==> config.mk <==
export PLATFORM = ihp-sg13g2
export DESIGN_NAME = subservient_dbg_bridge
export DESIGN_NICKNAME = d
export VERILOG_FILES = /design/src/rtl/subservient_dbg_pkg.sv /design/src/rtl/subservient_dbg_bridge.sv
export SDC_FILE = /design/constraint.sdc
export NUM_CORES = 1
export LEC_CHECK = 0
export ABC_CLOCK_PERIOD_IN_PS = 2100
export BUFFER_PORTS_ARGS = -buffer_cell sg13g2_buf_4
export CELL_PAD_IN_SITES_DETAIL_PLACEMENT = 1
export CELL_PAD_IN_SITES_GLOBAL_PLACEMENT = 2
export CORE_ASPECT_RATIO = 1.4
export CORE_MARGIN = 24
export CORE_UTILIZATION = 33
export CTS_CLUSTER_DIAMETER = 150
export DETAILED_ROUTE_END_ITERATION = 8
export PLACE_DENSITY_LB_ADDON = 0.25
export SYNTH_ARGS = -nofsm -noshare
export SYNTH_HDL_FRONTEND = slang
export SYNTH_SLANG_ARGS = --single-unit
==> constraint.sdc <==
create_clock -name i_clk -period 2.1 [get_ports i_clk]
set_input_delay 0.525 -clock i_clk [delete_from_list [all_inputs] [get_ports i_clk]]
set_output_delay 0.525 -clock i_clk [all_outputs]
set_load 0.1 [all_outputs]
==> src/rtl/subservient_dbg_pkg.sv <==
// Shared constants and state encoding for the subservient debug bridge.
package subservient_dbg_pkg;

  localparam logic [7:0] OP_WRITE   = 8'h01;
  localparam logic [7:0] OP_READ    = 8'h02;
  localparam logic [7:0] OP_DBG_ON  = 8'h03;
  localparam logic [7:0] OP_DBG_OFF = 8'h04;

  localparam logic [7:0] RSP_OK  = 8'hA5;
  localparam logic [7:0] RSP_ERR = 8'hEE;

  typedef enum logic [2:0] {
    ST_IDLE,
    ST_ADDR,
    ST_DATA,
    ST_BUS,
    ST_RESP
  } state_t;

endpackage

==> src/rtl/subservient_dbg_bridge.sv <==
// Byte-stream command decoder driving a single-word Wishbone debug initiator
// and the SoC debug-mode line; responses are serialised onto a byte stream.
module subservient_dbg_bridge
  import subservient_dbg_pkg::*;
#(
  parameter int TIMEOUT = 1024
) (
  input  logic        i_clk,
  input  logic        i_rst,
  input  logic [7:0]  i_rx_data,
  input  logic        i_rx_valid,
  output logic        o_rx_ready,
  output logic [7:0]  o_tx_data,
  output logic        o_tx_valid,
  input  logic        i_tx_ready,
  output logic [31:0] o_wb_dbg_adr,
  output logic [31:0] o_wb_dbg_dat,
  output logic [3:0]  o_wb_dbg_sel,
  output logic        o_wb_dbg_we,
  output logic        o_wb_dbg_stb,
  input  logic [31:0] i_wb_dbg_rdt,
  input  logic        i_wb_dbg_ack,
  output logic        o_debug_mode
);

  localparam int             TW         = $clog2(TIMEOUT + 1);
  localparam logic [TW-1:0]  TIMER_LAST = TW'(TIMEOUT - 1);
  localparam logic [TW-1:0]  TIMER_ONE  = TW'(1);

  state_t        state, state_d;
  logic [31:0]   adr, adr_d;
  logic [31:0]   dat, dat_d;
  logic [1:0]    cnt, cnt_d;
  logic [2:0]    rsp_cnt, rsp_cnt_d;
  logic [TW-1:0] timer, timer_d;
  logic          is_write, is_write_d;
  logic          dbg, dbg_d;
  logic          rx_fire, tx_fire;

  // Ready is masked by reset so nothing is accepted while reset is held.
  assign o_rx_ready = !i_rst &&
                      (state == ST_IDLE || state == ST_ADDR || state == ST_DATA);
  assign rx_fire    = i_rx_valid && o_rx_ready;
  assign o_tx_valid = (state == ST_RESP);
  assign tx_fire    = o_tx_valid && i_tx_ready;
  assign o_tx_data  = o_tx_valid ? dat[7:0] : 8'h00;

  assign o_wb_dbg_stb = (state == ST_BUS);
  assign o_wb_dbg_adr = adr;
  assign o_wb_dbg_dat = dat;
  assign o_wb_dbg_we  = o_wb_dbg_stb && is_write;
  assign o_wb_dbg_sel = o_wb_dbg_stb ? 4'hf : 4'h0;
  assign o_debug_mode = dbg;

  always_comb begin
    // NOTE: every next-value is defaulted to its current value first, so no
    // branch can leave one unassigned and infer a latch.
    state_d    = state;
    adr_d      = adr;
    dat_d      = dat;
    cnt_d      = cnt;
    rsp_cnt_d  = rsp_cnt;
    timer_d    = timer;
    is_write_d = is_write;
    dbg_d      = dbg;

    unique case (state)
      ST_IDLE: begin
        if (rx_fire) begin
          cnt_d = 2'd0;
          if (i_rx_data == OP_WRITE || i_rx_data == OP_READ) begin
            is_write_d = (i_rx_data == OP_WRITE);
            state_d    = ST_ADDR;
          end else begin
            state_d   = ST_RESP;
            rsp_cnt_d = 3'd1;
            dat_d     = {24'h0, RSP_OK};
            if (i_rx_data == OP_DBG_ON)       dbg_d = 1'b1;
            else if (i_rx_data == OP_DBG_OFF) dbg_d = 1'b0;
            else                              dat_d = {24'h0, RSP_ERR};
          end
        end
      end

      ST_ADDR: begin
        if (rx_fire) begin
          // Little-endian: each new byte enters at the top and shifts down.
          adr_d = {i_rx_data, adr[31:8]};
          cnt_d = cnt + 2'd1;
          if (cnt == 2'd3) begin
            if (is_write) begin
              state_d = ST_DATA;
            end else if (dbg) begin
              state_d = ST_BUS;
              timer_d = '0;
            end else begin
              state_d   = ST_RESP;
              rsp_cnt_d = 3'd1;
              dat_d     = {24'h0, RSP_ERR};
            end
          end
        end
      end

      ST_DATA: begin
        if (rx_fire) begin
          dat_d = {i_rx_data, dat[31:8]};
          cnt_d = cnt + 2'd1;
          if (cnt == 2'd3) begin
            if (dbg) begin
              state_d = ST_BUS;
              timer_d = '0;
            end else begin
              state_d   = ST_RESP;
              rsp_cnt_d = 3'd1;
              dat_d     = {24'h0, RSP_ERR};
            end
          end
        end
      end

      ST_BUS: begin
        if (i_wb_dbg_ack) begin
          state_d = ST_RESP;
          if (is_write) begin
            dat_d     = {24'h0, RSP_OK};
            rsp_cnt_d = 3'd1;
          end else begin
            dat_d     = i_wb_dbg_rdt;
            rsp_cnt_d = 3'd4;
          end
        end else if (timer == TIMER_LAST) begin
          state_d   = ST_RESP;
          rsp_cnt_d = 3'd1;
          dat_d     = {24'h0, RSP_ERR};
        end else begin
          timer_d = timer + TIMER_ONE;
        end
      end

      ST_RESP: begin
        if (tx_fire) begin
          dat_d     = {8'h00, dat[31:8]};
          rsp_cnt_d = rsp_cnt - 3'd1;
          if (rsp_cnt == 3'd1) state_d = ST_IDLE;
        end
      end

      default: state_d = ST_IDLE;
    endcase
  end

  always_ff @(posedge i_clk) begin
    // NOTE: sequential state uses non-blocking assignments only, and every
    // register (shift registers included) is reset so all outputs read 0.
    if (i_rst) begin
      state    <= ST_IDLE;
      adr      <= '0;
      dat      <= '0;
      cnt      <= '0;
      rsp_cnt  <= '0;
      timer    <= '0;
      is_write <= 1'b0;
      dbg      <= 1'b0;
    end else begin
      state    <= state_d;
      adr      <= adr_d;
      dat      <= dat_d;
      cnt      <= cnt_d;
      rsp_cnt  <= rsp_cnt_d;
      timer    <= timer_d;
      is_write <= is_write_d;
      dbg      <= dbg_d;
    end
  end

endmodule
Yosys cells after proc, flatten, opt, wreduce, memory -nomap -nowiden
Cells that the tools add are included.
- muxes and demuxes: 58
- bitwise logic cells: 1
- $add $sub $neg: 3
- eq/ne operators: 25
- reductions and logical operators: 22
- operators by type and width (cell ; count):
    $mux 32 ; 13
    $pmux 32 s5 ; 1
    $mux 11 ; 8
    $mux 3 ; 24
    $pmux 11 s3 ; 1
    $pmux 3 s5 ; 2
    $reduce_and 10->1 ; 2
    $eq 8x2->1 const B ; 2
    $ne 2x2->1 const B ; 8
    $reduce_and 8->1 ; 2
    $mux 7 ; 2
    $add 11x1->11 const B ; 1
    $eq 11x10->1 const B ; 1
    $ne 2x1->1 const B ; 5
    $eq 8x1->1 const B ; 1
    $eq 8x3->1 const B ; 1
    $mux 8 ; 1
    $eq 3x1->1 const B ; 2
    $eq 3x2->1 const B ; 2
    $reduce_and 3->1 ; 2
    $reduce_bool 5->1 ; 1
    $logic_and 1x1->1 ; 4
    $mux 2 ; 2
    $mux 4 ; 1
    16 further kinds ; 20
- logic and storage cells: 117
- flip-flop bits (word level): 85

Longest topological paths before layout
Gate-level depths: netlist (run 1).
- depth in word-level cells: 7
- gate-level depth with buffers: 11
- depth with buffers taken out: 7

Worst setup path after synthesis (run 1)
OpenSTA, ideal clock, no wires.
- kind: input -> output
- start: in i_rst
- end: out o_rx_ready
- slack: -0.287 ns
- cell stages on the path: 4
- arrival: 1.862 ns
- required time: 1.575 ns
- cells stage by stage: buf_1 buf_1 buf_1 nor3_1
- longest elaborated chain between the ends: 2
- RTL lines (what ; RTL line ; RTL):
    start, declared ; subservient_dbg_bridge.sv:9 ; input logic i_rst,
    $logic_not 1->1 ; subservient_dbg_bridge.sv:41 ; assign o_rx_ready = !i_rst &&
    $logic_and 1x1->1 ; subservient_dbg_bridge.sv:41 ;
    end, declared ; subservient_dbg_bridge.sv:12 ; output logic o_rx_ready,
No other way between the ends.

Worst setup path after layout (run 1)
- start: reg state[0]
- end: out o_wb_dbg_sel[1]
- longest elaborated chain between the ends: 2
- RTL lines (what ; RTL line ; RTL):
    start, declared ; subservient_dbg_bridge.sv:30 ; state_t state, state_d;
    start signal, assigned ; subservient_dbg_bridge.sv:166 ; state <= state_d;
    $eq 3x2->1 ; subservient_dbg_bridge.sv:48 ; assign o_wb_dbg_stb = (state == ST_BUS);
    $mux 4 ; subservient_dbg_bridge.sv:52 ; assign o_wb_dbg_sel = o_wb_dbg_stb ? 4'hf : 4'h0;
    end, declared ; subservient_dbg_bridge.sv:18 ; output logic [3:0] o_wb_dbg_sel,
No other way between the ends.

==> impl_summary.log, run 1 <==
INFO  metric status = finished, violations left
INFO  metric failed_checks = fanout limit
INFO  metric metal2Wirelength = 13.5 mm
INFO  metric max_cap_violations = 0
INFO  metric achievable-frequency = 0.527 GHz
INFO  metric drt_iter0_markers = 232
INFO  metric p_per_area = 620 nW/um2
INFO  metric via_count_of_the_first_global_routing_pass = 5032
INFO  metric worst_max_slew_pin_slew = 355 ps
INFO  metric critPathArrivalTime = 1370 ps
INFO  metric hold_path_startpoint = timer[10]$_SDFFE_PP0P_
INFO  metric setup_repair_after_global_routing_missed_its_margin = no
INFO  metric wl = 23.5 mm
INFO  metric cts_buffer_depth = 2
INFO  metric cts_sinks = 85
INFO  metric grt_start_max_net_pins = 17
INFO  metric antenna_violations_before_repair = 0
INFO  metric tritoncts = done
INFO  metric synth.ff_latch_count = 85
INFO  metric drt_pass1_iterations = 4
INFO  metric fp.dieArea = 44800 um2
INFO  metric inserted_tap_cell_count = 0
INFO  metric num_io_pins = 126
INFO  metric finalMaxSlewViolations = 0
INFO  metric yosysUniqueCellTypes = 34
INFO  metric worst_hold_path.num_cells = 2
INFO  metric dr_vias = 4709
INFO  metric setup.worst_path.class = reg -> out
INFO  metric wl_metal4 = 330 um
INFO  metric critPathCaptureType = output port
INFO  metric drive_gt1_frac = 0.191
INFO  metric crit-reg2reg-launch = state[1]$_SDFFE_PP0P_
INFO  metric routabilityCongestion = 0.543
INFO  metric nets = 854
INFO  metric starting_density_of_the_core = 0.338
INFO  metric cts-root-buf = sg13g2_buf_8
INFO  metric drt-wirelength-per-cell = 28.8 um
INFO  metric placed_cells = 790
INFO  metric placementRows = 50
INFO  metric fin_crit_sh = 0.904
INFO  metric insertion_delay = 300 ps
INFO  metric synth_comb_area_leader = simple AND/OR/NAND/NOR gates
INFO  metric drv_fanout = 1
INFO  metric crit-reg2reg-capture = o_wb_dbg_dat[11]$_SDFFE_PP0P_
INFO  metric synthesis.yosys.warnings = 1
INFO  metric die_span_in_y = 241 um
INFO  metric reg2regPathDepth = 9
INFO  metric core_area = 26000 um2
INFO  metric htreeDepth = 4
INFO  metric mux_contribution_to_synthesized_area = 0.00619
INFO  metric clkTransAtPathRegs = 30 ps
INFO  metric number_of_antenna_repair_diodes = 0
INFO  metric whs_endpoint = timer[10]$_SDFFE_PP0P_
INFO  metric ff2ff_setup_slack = 340 ps
INFO  metric crit_required = 1570 ps
INFO  metric setup_slack = 202 ps
INFO  metric viasPerCell = 5.76
INFO  metric routed-wl-metal3 = 9.66 mm
INFO  metric worst_ir_drop_vdd = 6.92 mV
INFO  metric cts_resized = 0
INFO  metric max-slew-margin-rel = 0.858
INFO  metric globalRouteTotalUtil = 0.0718
INFO  metric synth_sequential_area_ratio = 0.474
INFO  metric worst_setup_path_start_kind = flip-flop
INFO  metric min_period = 1900 ps
INFO  metric synth_compound_area_frac = 0.189
INFO  metric postSynthCellCount = 570
INFO  metric cp_max_fanout = 7
INFO  metric avgSynthCellArea = 15.4 um2
INFO  metric finalSetupViolations = 0
INFO  metric detailedPlacementHpwl = 19.6 mm
INFO  metric die_width = 186 um
INFO  metric drc = 0
INFO  metric hold_path.class = reg -> reg
INFO  metric netlist_area = 8790 um2
INFO  metric fin_setup_tns = 0 ps
INFO  metric grt_pass1_wl = 36.2 mm
INFO  metric post_synth_xor_area_fraction = 0.00330
INFO  metric synth_simple_gate_area_share = 0.242
INFO  metric syn_to_final_growth = 35.7%
INFO  metric cts_hold_buffers = 0
INFO  metric hold_viol_final = 0
INFO  metric finalNonFillerCells = 818
INFO  metric worst_clock_skew = 12.2 ps
INFO  metric leakagePower = 877 nW
INFO  metric overflow = 0
INFO  metric tritoncts_buffer_count = 17
INFO  metric place.port_buffers = 125
INFO  metric drtAntennaViolNets = 0
INFO  metric num-fill-cells = 1847
INFO  metric worst_setup_slack_before_clock_tree_synthesis = 129 ps
INFO  metric post-cts-setup-buffer-count = 0
-- cell usage after synthesis, drive strengths merged --
library cell  count  area, um2
xnor2             1       14.5
nand2b           12        109
nand3             8       72.6
dfrbpq           85       4160
a21o              9        114
a21oi            89        807
nand2            80        591
xor2              1       14.5
nand3b            8        102
nor3             40        385
tiehi             1       7.26
mux2              3       54.4
and4              2       30.8
inv              25        136
or4               2       29.0
nor4              3       32.7
and3             31        394
a221oi           15        218
or2               6       54.4
nor2b             6       54.4
nor2             23        174
a22oi            31        336
nand4             3       32.7
o21ai            21        191
buf              58        611
and2              7       63.5
-- final cells by class --
| class | count | area [um2] | share of cell area |
|---|---|---|---|
| Clock buffer | 17 | 749 | 0.0628 |
| Sequential cell | 85 | 4160 | 0.349 |
| Timing Repair Buffer | 194 | 2320 | 0.195 |
| Multi-Input combinational cell | 401 | 3880 | 0.325 |
| Inverter | 25 | 136 | 0.0114 |
| Tie cell | 85 | 617 | 0.0517 |
| Clock inverter | 11 | 59.9 | 0.00502 |
-- layer usage --
layer   share of wire  GRT usage  vias to the layer above
Metal1              -          -                     2470
Metal2           0.58      0.191                     2204
Metal3           0.41      0.105                       35
Metal4          0.014          0                        0
Metal5              0          0                        -
-- logic make-up (layout without fill, tap and decap cells) --
kind of cell,after synthesis,count (layout)
buffers and inverters,83,247
other,1,85
muxes,3,3
DFF,85,85
AOI/OAI and AO/OA,165,165
xor gates and xnor gates,2,2
and+or+nand+nor,231,231
-- flip-flops by register name (all words and copies together) (netlist names) --
signal / cells
cnt: 2
is_write: 1
o_debug_mode: 1
o_wb_dbg_adr: 32
o_wb_dbg_dat: 32
rsp_cnt: 3
state: 3
timer: 11
-- critical path: stages, from the launching register on --
cell             delay (ps)
sg13g2_dfrbpq_1         260
sg13g2_nand3b_1         290
sg13g2_inv_1            270
sg13g2_buf_4            250
-- cells in the final DEF (no fill, tap or decap), drive strengths merged --
cell type,netlist,routed
o21ai,21,21
xor2,1,1
a21o,9,9
and3,31,31
nand3b,8,8
and2,7,7
inv,25,36
nand2,80,80
a22oi,31,31
nor4,3,3
or2,6,6
buf,58,211
a21oi,89,89
tiehi,1,85
xnor2,1,1
dfrbpq,85,85
nor3,40,40
nor2b,6,6
mux2,3,3
nand2b,12,12
nand4,3,3
nor2,23,23
or4,2,2
nand3,8,8
a221oi,15,15
and4,2,2
-- where the power goes --
group	switching [mW]	total, mW	internal (mW)
Combinational	1.96	2.84	0.886
Clock	0.544	1.70	1.16
Sequential	0.202	2.85	2.65
-- how the worst max path moves through the flow --
stage	from	endpoint	slack, ps	cells past startpoint
4_1_cts	state[1]$_SDFFE_PP0P_	o_wb_dbg_sel[1]	150	3
2_1_floorplan	i_rst	o_rx_ready	140	4
5_1_grt	state[0]$_SDFFE_PP0P_	o_wb_dbg_sel[2]	20	3
6_report	state[0]$_SDFFE_PP0P_	o_wb_dbg_sel[1]	200	3
3_3_place_gp	i_rx_data[3]	o_wb_dbg_dat[4]$_SDFFE_PP0P_	190	10
3_5_place_dp	i_rx_data[3]	o_wb_dbg_dat[7]$_SDFFE_PP0P_	130	10
-- stage by stage --
step	area (um2)	power, mW	hold slack (ps)	utilization
final	11900	7.39	295	0.458
after global routing	11900	7.73	316	0.458
after CTS	11900	7.46	296	0.458
after detailed placement	11100	5.73	288	0.427
after global placement	11100	5.68	287	0.427
after floorplan	9410	5.04	266	-
Power figures use the tool's default switching activity.
==> inputs of run 2 (changes only) <==
- ABC_AREA: unset -> 1
==> impl_summary.log, run 2 <==
INFO  metric tritoncts_buffer_count = 17 (unchanged)
INFO  metric hold_viol_final = 0 (unchanged)
INFO  metric crit_chain = inv_1 > nor2_2 > nand2_2 > inv_1 > buf_2 > buf_4 (was nand3b_1 > inv_1 > buf_4)
INFO  metric grt_pass1_wl = 37.2 mm (was 36.2 mm)
INFO  metric routabilityCongestion = 0.553 (was 0.543)
INFO  metric setup_slack = 270 ps (was 202 ps)
INFO  metric dr_vias = 4918 (was 4709)
INFO  metric drtAntennaViolNets = 0 (unchanged)
INFO  metric crit-reg2reg-launch = timer[0]$_SDFFE_PP0P_ (was state[1]$_SDFFE_PP0P_)
INFO  metric tritoncts = done (unchanged)
INFO  metric status = finished, violations left (unchanged)
INFO  metric min_period = 1830 ps (was 1900 ps)
INFO  metric achievable-frequency = 0.547 GHz (was 0.527 GHz)
INFO  metric fin_crit_sh = 0.871 (was 0.904)
INFO  metric p_per_area = 596 nW/um2 (was 620 nW/um2)
INFO  metric routed-wl-metal3 = 10.3 mm (was 9.66 mm)
INFO  metric cts_hold_buffers = 0 (unchanged)
INFO  metric postSynthCellCount = 649 (was 570)
INFO  metric number_of_antenna_repair_diodes = 0 (unchanged)
INFO  metric drive_gt1_frac = 0.176 (was 0.191)
INFO  metric drt_pass1_iterations = 4 (unchanged)
INFO  metric hold_path_startpoint = timer[10]$_SDFFE_PP0P_ (unchanged)
INFO  metric grt_util_metal3 = 0.111 (was 0.105)
INFO  metric synthesis.yosys.warnings = 1 (unchanged)
INFO  metric synth.top_cells.by_count = 114 x sg13g2_nand2_1, 95 x sg13g2_inv_1, 85 x sg13g2_dfrbpq_1, 53 x sg13g2_a21oi_1, 45 x sg13g2_o21ai_1 (was 89 x sg13g2_a21oi_1, 85 x sg13g2_dfrbpq_1, 77 x sg13g2_nand2_1, 37 x sg13g2_nor3_1, 35 x sg13g2_buf_1)
INFO  metric worst_ir_drop_vdd = 25.4 mV (was 6.92 mV)
INFO  metric wl_metal4 = 252 um (was 330 um)
INFO  metric critPathSlowestCell = sg13g2_dfrbpq_1 (was sg13g2_nand3b_1)
INFO  metric cts-root-buf = sg13g2_buf_8 (unchanged)
INFO  metric grt_start_max_net_pins = 17 (unchanged)
INFO  metric hold_path.class = reg -> reg (unchanged)
INFO  metric globalRouteTotalUtil = 0.0737 (was 0.0718)
INFO  metric overflow = 0 (unchanged)
INFO  metric placementRows = 50 (unchanged)
INFO  metric failed_checks = fanout limit (unchanged)
INFO  metric die_span_in_y = 242 um (was 241 um)
INFO  metric worst_clock_skew = 7.63 ps (was 12.2 ps)
INFO  metric synth.most_common_cell = sg13g2_nand2_1 (was sg13g2_a21oi_1)
INFO  metric crit-reg2reg-capture = o_wb_dbg_dat[25]$_SDFFE_PP0P_ (was o_wb_dbg_dat[11]$_SDFFE_PP0P_)
INFO  metric drt-wirelength-per-cell = 26.8 um (was 28.8 um)
INFO  metric crit_path_max_incr_delay = 210 ps (was 290 ps)
INFO  metric synth_top_area_frac = 0.470 (was 0.474)
INFO  metric cp_max_fanout = 7 (unchanged)
INFO  metric globalRoutemetal4Util = 0.000197 (was 0)
INFO  metric die_width = 187 um (was 186 um)
INFO  metric starting_density_of_the_core = 0.339 (was 0.338)
INFO  metric num_io_pins = 126 (unchanged)
INFO  metric htreeDepth = 4 (unchanged)
INFO  metric yosysUniqueCellTypes = 28 (was 34)
INFO  metric cts_buffer_depth = 2 (unchanged)
INFO  metric num-fill-cells = 1902 (was 1847)
INFO  metric syn_to_final_growth = 37.3% (was 35.7%)
INFO  metric fp.dieArea = 45100 um2 (was 44800 um2)
INFO  metric drv_fanout = 1 (unchanged)
INFO  metric most_common_library_cell_in_the_layout_ignoring_fill_and_taps = sg13g2_buf_4 (unchanged)
INFO  metric reg2regPathDepth = 12 (was 9)
INFO  metric metal2Wirelength = 13.7 mm (was 13.5 mm)
INFO  metric worst_max_slew_pin_slew = 323 ps (was 355 ps)
INFO  metric wl = 24.3 mm (was 23.5 mm)
INFO  metric synth_area_leader_cell = sg13g2_dfrbpq_1 (unchanged)
INFO  metric whs_endpoint = timer[10]$_SDFFE_PP0P_ (unchanged)
INFO  metric critPathCaptureType = output port (unchanged)
INFO  metric synth.ff_latch_count = 85 (unchanged)
INFO  metric crit_required = 1570 ps (about the same)
INFO  metric place.port_buffers = 125 (unchanged)
INFO  metric post-cts-setup-buffer-count = 0 (unchanged)
INFO  metric cts_resized = 0 (unchanged)
INFO  metric nets = 943 (was 854)
INFO  metric fin_setup_tns = 0 ps (unchanged)
INFO  metric netlist_area = 8870 um2 (was 8790 um2)
INFO  metric setup.worst_path.class = reg -> out (unchanged)
INFO  metric worst_setup_path_start_kind = flip-flop (unchanged)
INFO  metric viasPerCell = 5.42 (was 5.76)
INFO  metric grt_peak_use_layer = Metal2 (unchanged)
INFO  metric via_count_of_the_first_global_routing_pass = 5242 (was 5032)
INFO  metric cts_sinks = 85 (unchanged)
INFO  metric leakagePower = 858 nW (was 877 nW)
INFO  metric most-common-layout-cells = 125 x sg13g2_buf_4, 114 x sg13g2_nand2_1, 106 x sg13g2_inv_1, 85 x sg13g2_dfrbpq_1, 85 x sg13g2_tiehi (was 125 x sg13g2_buf_4, 89 x sg13g2_a21oi_1, 85 x sg13g2_dfrbpq_1, 85 x sg13g2_tiehi, 77 x sg13g2_nand2_1)
INFO  metric finalMaxSlewViolations = 0 (unchanged)
INFO  metric ff2ff_setup_slack = 300 ps (was 340 ps)
INFO  metric leading_post_synthesis_cells_by_cell_area = sg13g2_dfrbpq_1 47%, sg13g2_nand2_1 9.3%, sg13g2_inv_1 5.8% (was sg13g2_dfrbpq_1 47%, sg13g2_a21oi_1 9.2%, sg13g2_nand2_1 6.4%)
INFO  metric inserted_tap_cell_count = 0 (unchanged)
INFO  metric worst_setup_slack_before_clock_tree_synthesis = 148 ps (was 129 ps)
INFO  metric core_area = 26100 um2 (was 26000 um2)
INFO  metric synth_sequential_area_ratio = 0.470 (was 0.474)
INFO  metric critPathArrivalTime = 1300 ps (was 1370 ps)
INFO  metric clkTransAtPathRegs = 30 ps (about the same)
INFO  metric setup_repair_after_global_routing_missed_its_margin = no (unchanged)
INFO  metric drt_iter0_markers = 252 (was 232)
INFO  metric antenna_violations_before_repair = 0 (unchanged)
INFO  metric max_cap_violations = 0 (unchanged)
INFO  metric gr-usage-metal2 = 0.192 (was 0.191)
INFO  metric cp_common_cell = sg13g2_inv_1
INFO  metric max-slew-margin-rel = 0.871 (was 0.858)
INFO  metric worst_hold_path.num_cells = 2 (unchanged)
INFO  metric yosys_most_used_dff = sg13g2_dfrbpq_1 (unchanged)
INFO  metric finalSetupViolations = 0 (unchanged)
INFO  metric insertion_delay = 300 ps (about the same)
INFO  metric avgSynthCellArea = 13.7 um2 (was 15.4 um2)
INFO  metric drc = 0 (unchanged)
INFO  metric detailedPlacementHpwl = 20.0 mm (was 19.6 mm)
-- run 2: changes by cell type after synthesis, sizes merged, moves of 7 or more --
cell    before  now
o21ai       21   45
nor2b        6   45
inv         25   97
nand3        8   16
nor2        23   45
nand3b       8    1
nor3        40   14
nand2       80  117
nand4        3   39
buf         58   45
a221oi      15    1
a21oi       89   54
and3        31    0
-- run 2: cell type report --
| type | count | area, um2 | area share |
|---|---|---|---|
| clock inverters | 11 | 59.9 | 0.00492 |
| flip-flops and latches | 85 | 4160 | 0.342 |
| repair buffers | 191 | 2340 | 0.192 |
| clock buffers | 17 | 749 | 0.0616 |
| inverters | 97 | 532 | 0.0437 |
| multi-input cells | 421 | 3710 | 0.305 |
| tie cells | 85 | 617 | 0.0507 |
-- run 2: cells by family (layout without fill, tap and decap cells) --
family          count (synthesis)  count (layout)  synth area share
other cells                     1              85          0.000819
buf+inv                       142             316             0.111
flops                          85              85             0.470
simple gates                  289             289             0.275
compound gates                132             132             0.143
-- run 2: worst max-delay path: cells and delay by family (launching register included) --
kind                   cells  cell delay, ps
flip-flops                 1             210
buffers and inverters      4             600
AND/OR/NAND/NOR            2             200
-- run 2: worst max-delay path by stage --
stage / startpoint / endpoint / slack [ps] / cells past startpoint
global placement: i_rx_data[5] / o_wb_dbg_dat[30]$_SDFFE_PP0P_ / 220 / 13
finish: state[0]$_SDFFE_PP0P_ / o_wb_dbg_sel[2] / 270 / 6
floorplan: state[2]$_SDFFE_PP0P_ / o_wb_dbg_sel[0] / 270 / 5
global route: timer[0]$_SDFFE_PP0P_ / o_wb_dbg_dat[28]$_SDFFE_PP0P_ / 70 / 12
detailed placement: i_rx_data[5] / o_wb_dbg_dat[10]$_SDFFE_PP0P_ / 150 / 11
CTS: state[1]$_SDFFE_PP0P_ / o_tx_data[1] / 220 / 5
-- run 2: metal layers --
layer,share of wire,up-vias
Metal5,0.00045,-
Metal4,0.010,4
Metal3,0.42,53
Metal2,0.56,2255
Metal1,-,2606
-- run 2: where the power goes --
| part | internal, mW | switching (mW) |
|---|---|---|
| logic | 0.934 | 1.88 |
| registers | 2.59 | 0.136 |
| clock network | 1.16 | 0.558 |
-- run 2: per-stage QoR --
| step | cells | area [um2] | total power [mW] | util | hold slack (ps) |
|---|---|---|---|---|---|
| final | 907 | 12200 | 7.26 | 0.466 | 274 |
| after global routing | 907 | 12200 | 7.63 | 0.466 | 299 |
| after CTS | 907 | 12200 | 7.33 | 0.466 | 278 |
| after detailed placement | 879 | 11400 | 5.58 | 0.435 | 269 |
| after global placement | 879 | 11400 | 5.52 | 0.435 | 274 |
| after floorplan | 733 | 9470 | 4.86 | - | 254 |
==> inputs of run 3 (changes only) <==
- CORE_UTILIZATION: 33 -> 35
==> impl_summary.log, run 3 (synthesized netlist as in run 2, its figures left out) <==
INFO  metric metal2Wirelength = 13.6 mm (was 13.7 mm)
INFO  metric finalMaxSlewViolations = 0 (unchanged)
INFO  metric globalRoutemetal4Util = 0.00252 (was 0.000197)
INFO  metric drive_gt1_frac = 0.171 (was 0.176)
INFO  metric insertion_delay = 300 ps (about the same)
INFO  metric max_cap_violations = 0 (unchanged)
INFO  metric core_area = 24900 um2 (was 26100 um2)
INFO  metric drv_fanout = 1 (unchanged)
INFO  metric fin_total_pwr = 7.23 mW (was 7.26 mW)
INFO  metric syn_to_final_growth = 37.2% (was 37.3%)
INFO  metric critPathCaptureType = output port (unchanged)
INFO  metric place.port_buffers = 125 (unchanged)
INFO  metric nets = 945 (was 943)
INFO  metric worst_max_slew_pin_slew = 286 ps (was 323 ps)
INFO  metric fin_setup_tns = 0 ps (unchanged)
INFO  metric clkTransAtPathRegs = 30 ps (about the same)
INFO  metric globalRouteTotalUtil = 0.0768 (was 0.0737)
INFO  metric ff2ff_setup_slack = 250 ps (was 300 ps)
INFO  metric whs_endpoint = timer[10]$_SDFFE_PP0P_ (unchanged)
INFO  metric dr_vias = 4915 (was 4918)
INFO  metric grt_peak_use_layer = Metal2 (unchanged)
INFO  metric htreeDepth = 4 (unchanged)
INFO  metric crit_required = 1570 ps (about the same)
INFO  metric cts_buffer_depth = 2 (unchanged)
INFO  metric overflow = 0 (unchanged)
INFO  metric worst_ir_drop_vdd = 25.3 mV (was 25.4 mV)
INFO  metric final_design_area_no_fill = 12200 um2 (about the same)
INFO  metric achievable-frequency = 0.536 GHz (was 0.547 GHz)
INFO  metric area_of_combinational_cells_with_multiple_inputs = 3710 um2 (unchanged)
INFO  metric tritoncts_buffer_count = 17 (unchanged)
INFO  metric failed_checks = fanout limit (unchanged)
INFO  metric grt_util_metal3 = 0.112 (was 0.111)
INFO  metric die_span_in_y = 236 um (was 242 um)
INFO  metric critPathArrivalTime = 1340 ps (was 1300 ps)
INFO  metric p_per_area = 594 nW/um2 (was 596 nW/um2)
INFO  metric drtAntennaViolNets = 0 (unchanged)
INFO  metric ff_latch_area = 4160 um2 (unchanged)
INFO  metric cts_resized = 0 (unchanged)
INFO  metric most_common_library_cell_in_the_layout_ignoring_fill_and_taps = sg13g2_buf_4 (unchanged)
INFO  metric crit-reg2reg-capture = o_wb_dbg_dat[20]$_SDFFE_PP0P_ (was o_wb_dbg_dat[25]$_SDFFE_PP0P_)
INFO  metric worst_setup_path_start_kind = flip-flop (unchanged)
INFO  metric status = finished, violations left (unchanged)
INFO  metric leakagePower = 775 nW (was 858 nW)
INFO  metric viasPerCell = 5.41 (was 5.42)
INFO  metric crit-reg2reg-launch = timer[0]$_SDFFE_PP0P_ (unchanged)
INFO  metric inserted_tap_cell_count = 0 (unchanged)
INFO  metric num_io_pins = 126 (unchanged)
INFO  metric setup.worst_path.class = reg -> out (unchanged)
INFO  metric placementRows = 49 (was 50)
INFO  metric tritoncts = done (unchanged)
INFO  metric number_of_antenna_repair_diodes = 0 (unchanged)
INFO  metric finalSetupViolations = 0 (unchanged)
INFO  metric antenna_violations_before_repair = 0 (unchanged)
INFO  metric cts_sinks = 85 (unchanged)
INFO  metric die_width = 183 um (was 187 um)
INFO  metric crit_chain = nor2_1 > nand2_1 > buf_1 > nor2_1 > buf_4 (was inv_1 > nor2_2 > nand2_2 > inv_1 > buf_2 > buf_4)
INFO  metric grt_start_max_net_pins = 17 (unchanged)
INFO  metric drc = 0 (unchanged)
INFO  metric worst_clock_skew = 6.72 ps (was 7.63 ps)
INFO  metric detailedPlacementHpwl = 19.6 mm (was 20.0 mm)
INFO  metric reg2regPathDepth = 13 (was 12)
INFO  metric via_count_of_the_first_global_routing_pass = 5346 (was 5242)
INFO  metric cp_max_fanout = 8 (was 7)
INFO  metric wl = 24.0 mm (was 24.3 mm)
INFO  metric gr-usage-metal2 = 0.204 (was 0.192)
INFO  metric cp_common_cell = sg13g2_nor2_1 (was sg13g2_inv_1)
INFO  metric cts-root-buf = sg13g2_buf_8 (unchanged)
INFO  metric routabilityCongestion = 0.564 (was 0.553)
INFO  metric setup_repair_after_global_routing_missed_its_margin = no (unchanged)
INFO  metric max-slew-margin-rel = 0.886 (was 0.871)
INFO  metric hold_path_startpoint = timer[10]$_SDFFE_PP0P_ (unchanged)
INFO  metric hold_path.class = reg -> reg (unchanged)
INFO  metric critPathSlowestCell = sg13g2_nand2_1 (was sg13g2_dfrbpq_1)
INFO  metric drt_iter0_markers = 208 (was 252)
INFO  metric min_period = 1860 ps (was 1830 ps)
INFO  metric hold_viol_final = 0 (unchanged)
INFO  metric wl_metal4 = 573 um (was 252 um)
INFO  metric place_area = 11300 um2 (was 11400 um2)
INFO  metric drt-wirelength-per-cell = 26.4 um (was 26.8 um)
INFO  metric grt_pass1_wl = 37.1 mm (was 37.2 mm)
INFO  metric crit_path_max_incr_delay = 210 ps (about the same)
INFO  metric starting_density_of_the_core = 0.356 (was 0.339)
INFO  metric routed-wl-metal3 = 9.85 mm (was 10.3 mm)
INFO  metric fp.dieArea = 43100 um2 (was 45100 um2)
INFO  metric worst_hold_path.num_cells = 2 (unchanged)
INFO  metric num-fill-cells = 1837 (was 1902)
INFO  metric fin_crit_sh = 0.888 (was 0.871)
INFO  metric drt_pass1_iterations = 4 (unchanged)
INFO  metric most-common-layout-cells = 126 x sg13g2_buf_4, 114 x sg13g2_nand2_1, 106 x sg13g2_inv_1, 85 x sg13g2_dfrbpq_1, 85 x sg13g2_tiehi (was 125 x sg13g2_buf_4, 114 x sg13g2_nand2_1, 106 x sg13g2_inv_1, 85 x sg13g2_dfrbpq_1, 85 x sg13g2_tiehi)
## run 3: cell types whose count changed in the layout (fill, tap and decap cells not counted)
cell,before,now
sg13g2_buf_1,59,66
sg13g2_buf_2,5,0
sg13g2_buf_4,125,126
sg13g2_buf_8,3,2
## run 3: through the flow
stage                      util  setup slack, ps  hold WS, ps  instances
after floorplan               -              275          254        733
after global placement    0.456              187          268        880
after detailed placement  0.456             64.6          277        880
after CTS                 0.488              183          287        908
after global routing      0.489             16.6          303        909
final                     0.489              235          283        909
## run 3: worst max-delay path by stage
stage | to | from | cells after the start | slack [ps]
after floorplan | o_wb_dbg_sel[0] | state[2]$_SDFFE_PP0P_ | 5 | 270
after global placement | o_wb_dbg_dat[15]$_SDFFE_PP0P_ | i_rx_data[5] | 12 | 190
after detailed placement | o_wb_dbg_dat[19]$_SDFFE_PP0P_ | i_rx_data[5] | 12 | 60
after CTS | o_wb_dbg_dat[20]$_SDFFE_PP0P_ | timer[2]$_SDFFE_PP0P_ | 10 | 180
after global routing | o_wb_dbg_dat[31]$_SDFFE_PP0P_ | timer[2]$_SDFFE_PP0P_ | 13 | 20
final | o_tx_data[7] | state[0]$_SDFFE_PP0P_ | 5 | 240
## run 3: routing by layer
metal / vias to the layer above / share of wire
Metal5: - / 0
Metal4: 0 / 0.024
Metal3: 66 / 0.41
Metal2: 2237 / 0.57
Metal1: 2612 / -
## run 3: power breakdown
| group | switching [mW] | internal [mW] |
|---|---|---|
| clock network | 0.553 | 1.16 |
| logic | 1.89 | 0.912 |
| registers | 0.138 | 2.59 |
| total | 2.58 | 4.65 |
## run 3: what timing repair did
item / 4_1_cts / 5_1_grt
hold buffers: 0 / 0
setup buffers: 0 / 1
endpoints found under the setup margin: 0 / 8
## run 3: area by class of cell
cell class | count | area share
clock inverters | 11 | 0.00492
repair buffers | 193 | 0.192
clock buffers | 17 | 0.0616
inverters | 97 | 0.0437
multi-input cells | 421 | 0.305
tie cells | 85 | 0.0507
flip-flops and latches | 85 | 0.342
## run 3: worst max-delay path: cells and delay by family (launching register included)
kind,cells,cell delay (ps)
AND/OR/NAND/NOR,3,450
buffers and inverters,2,390
flip-flops,1,200
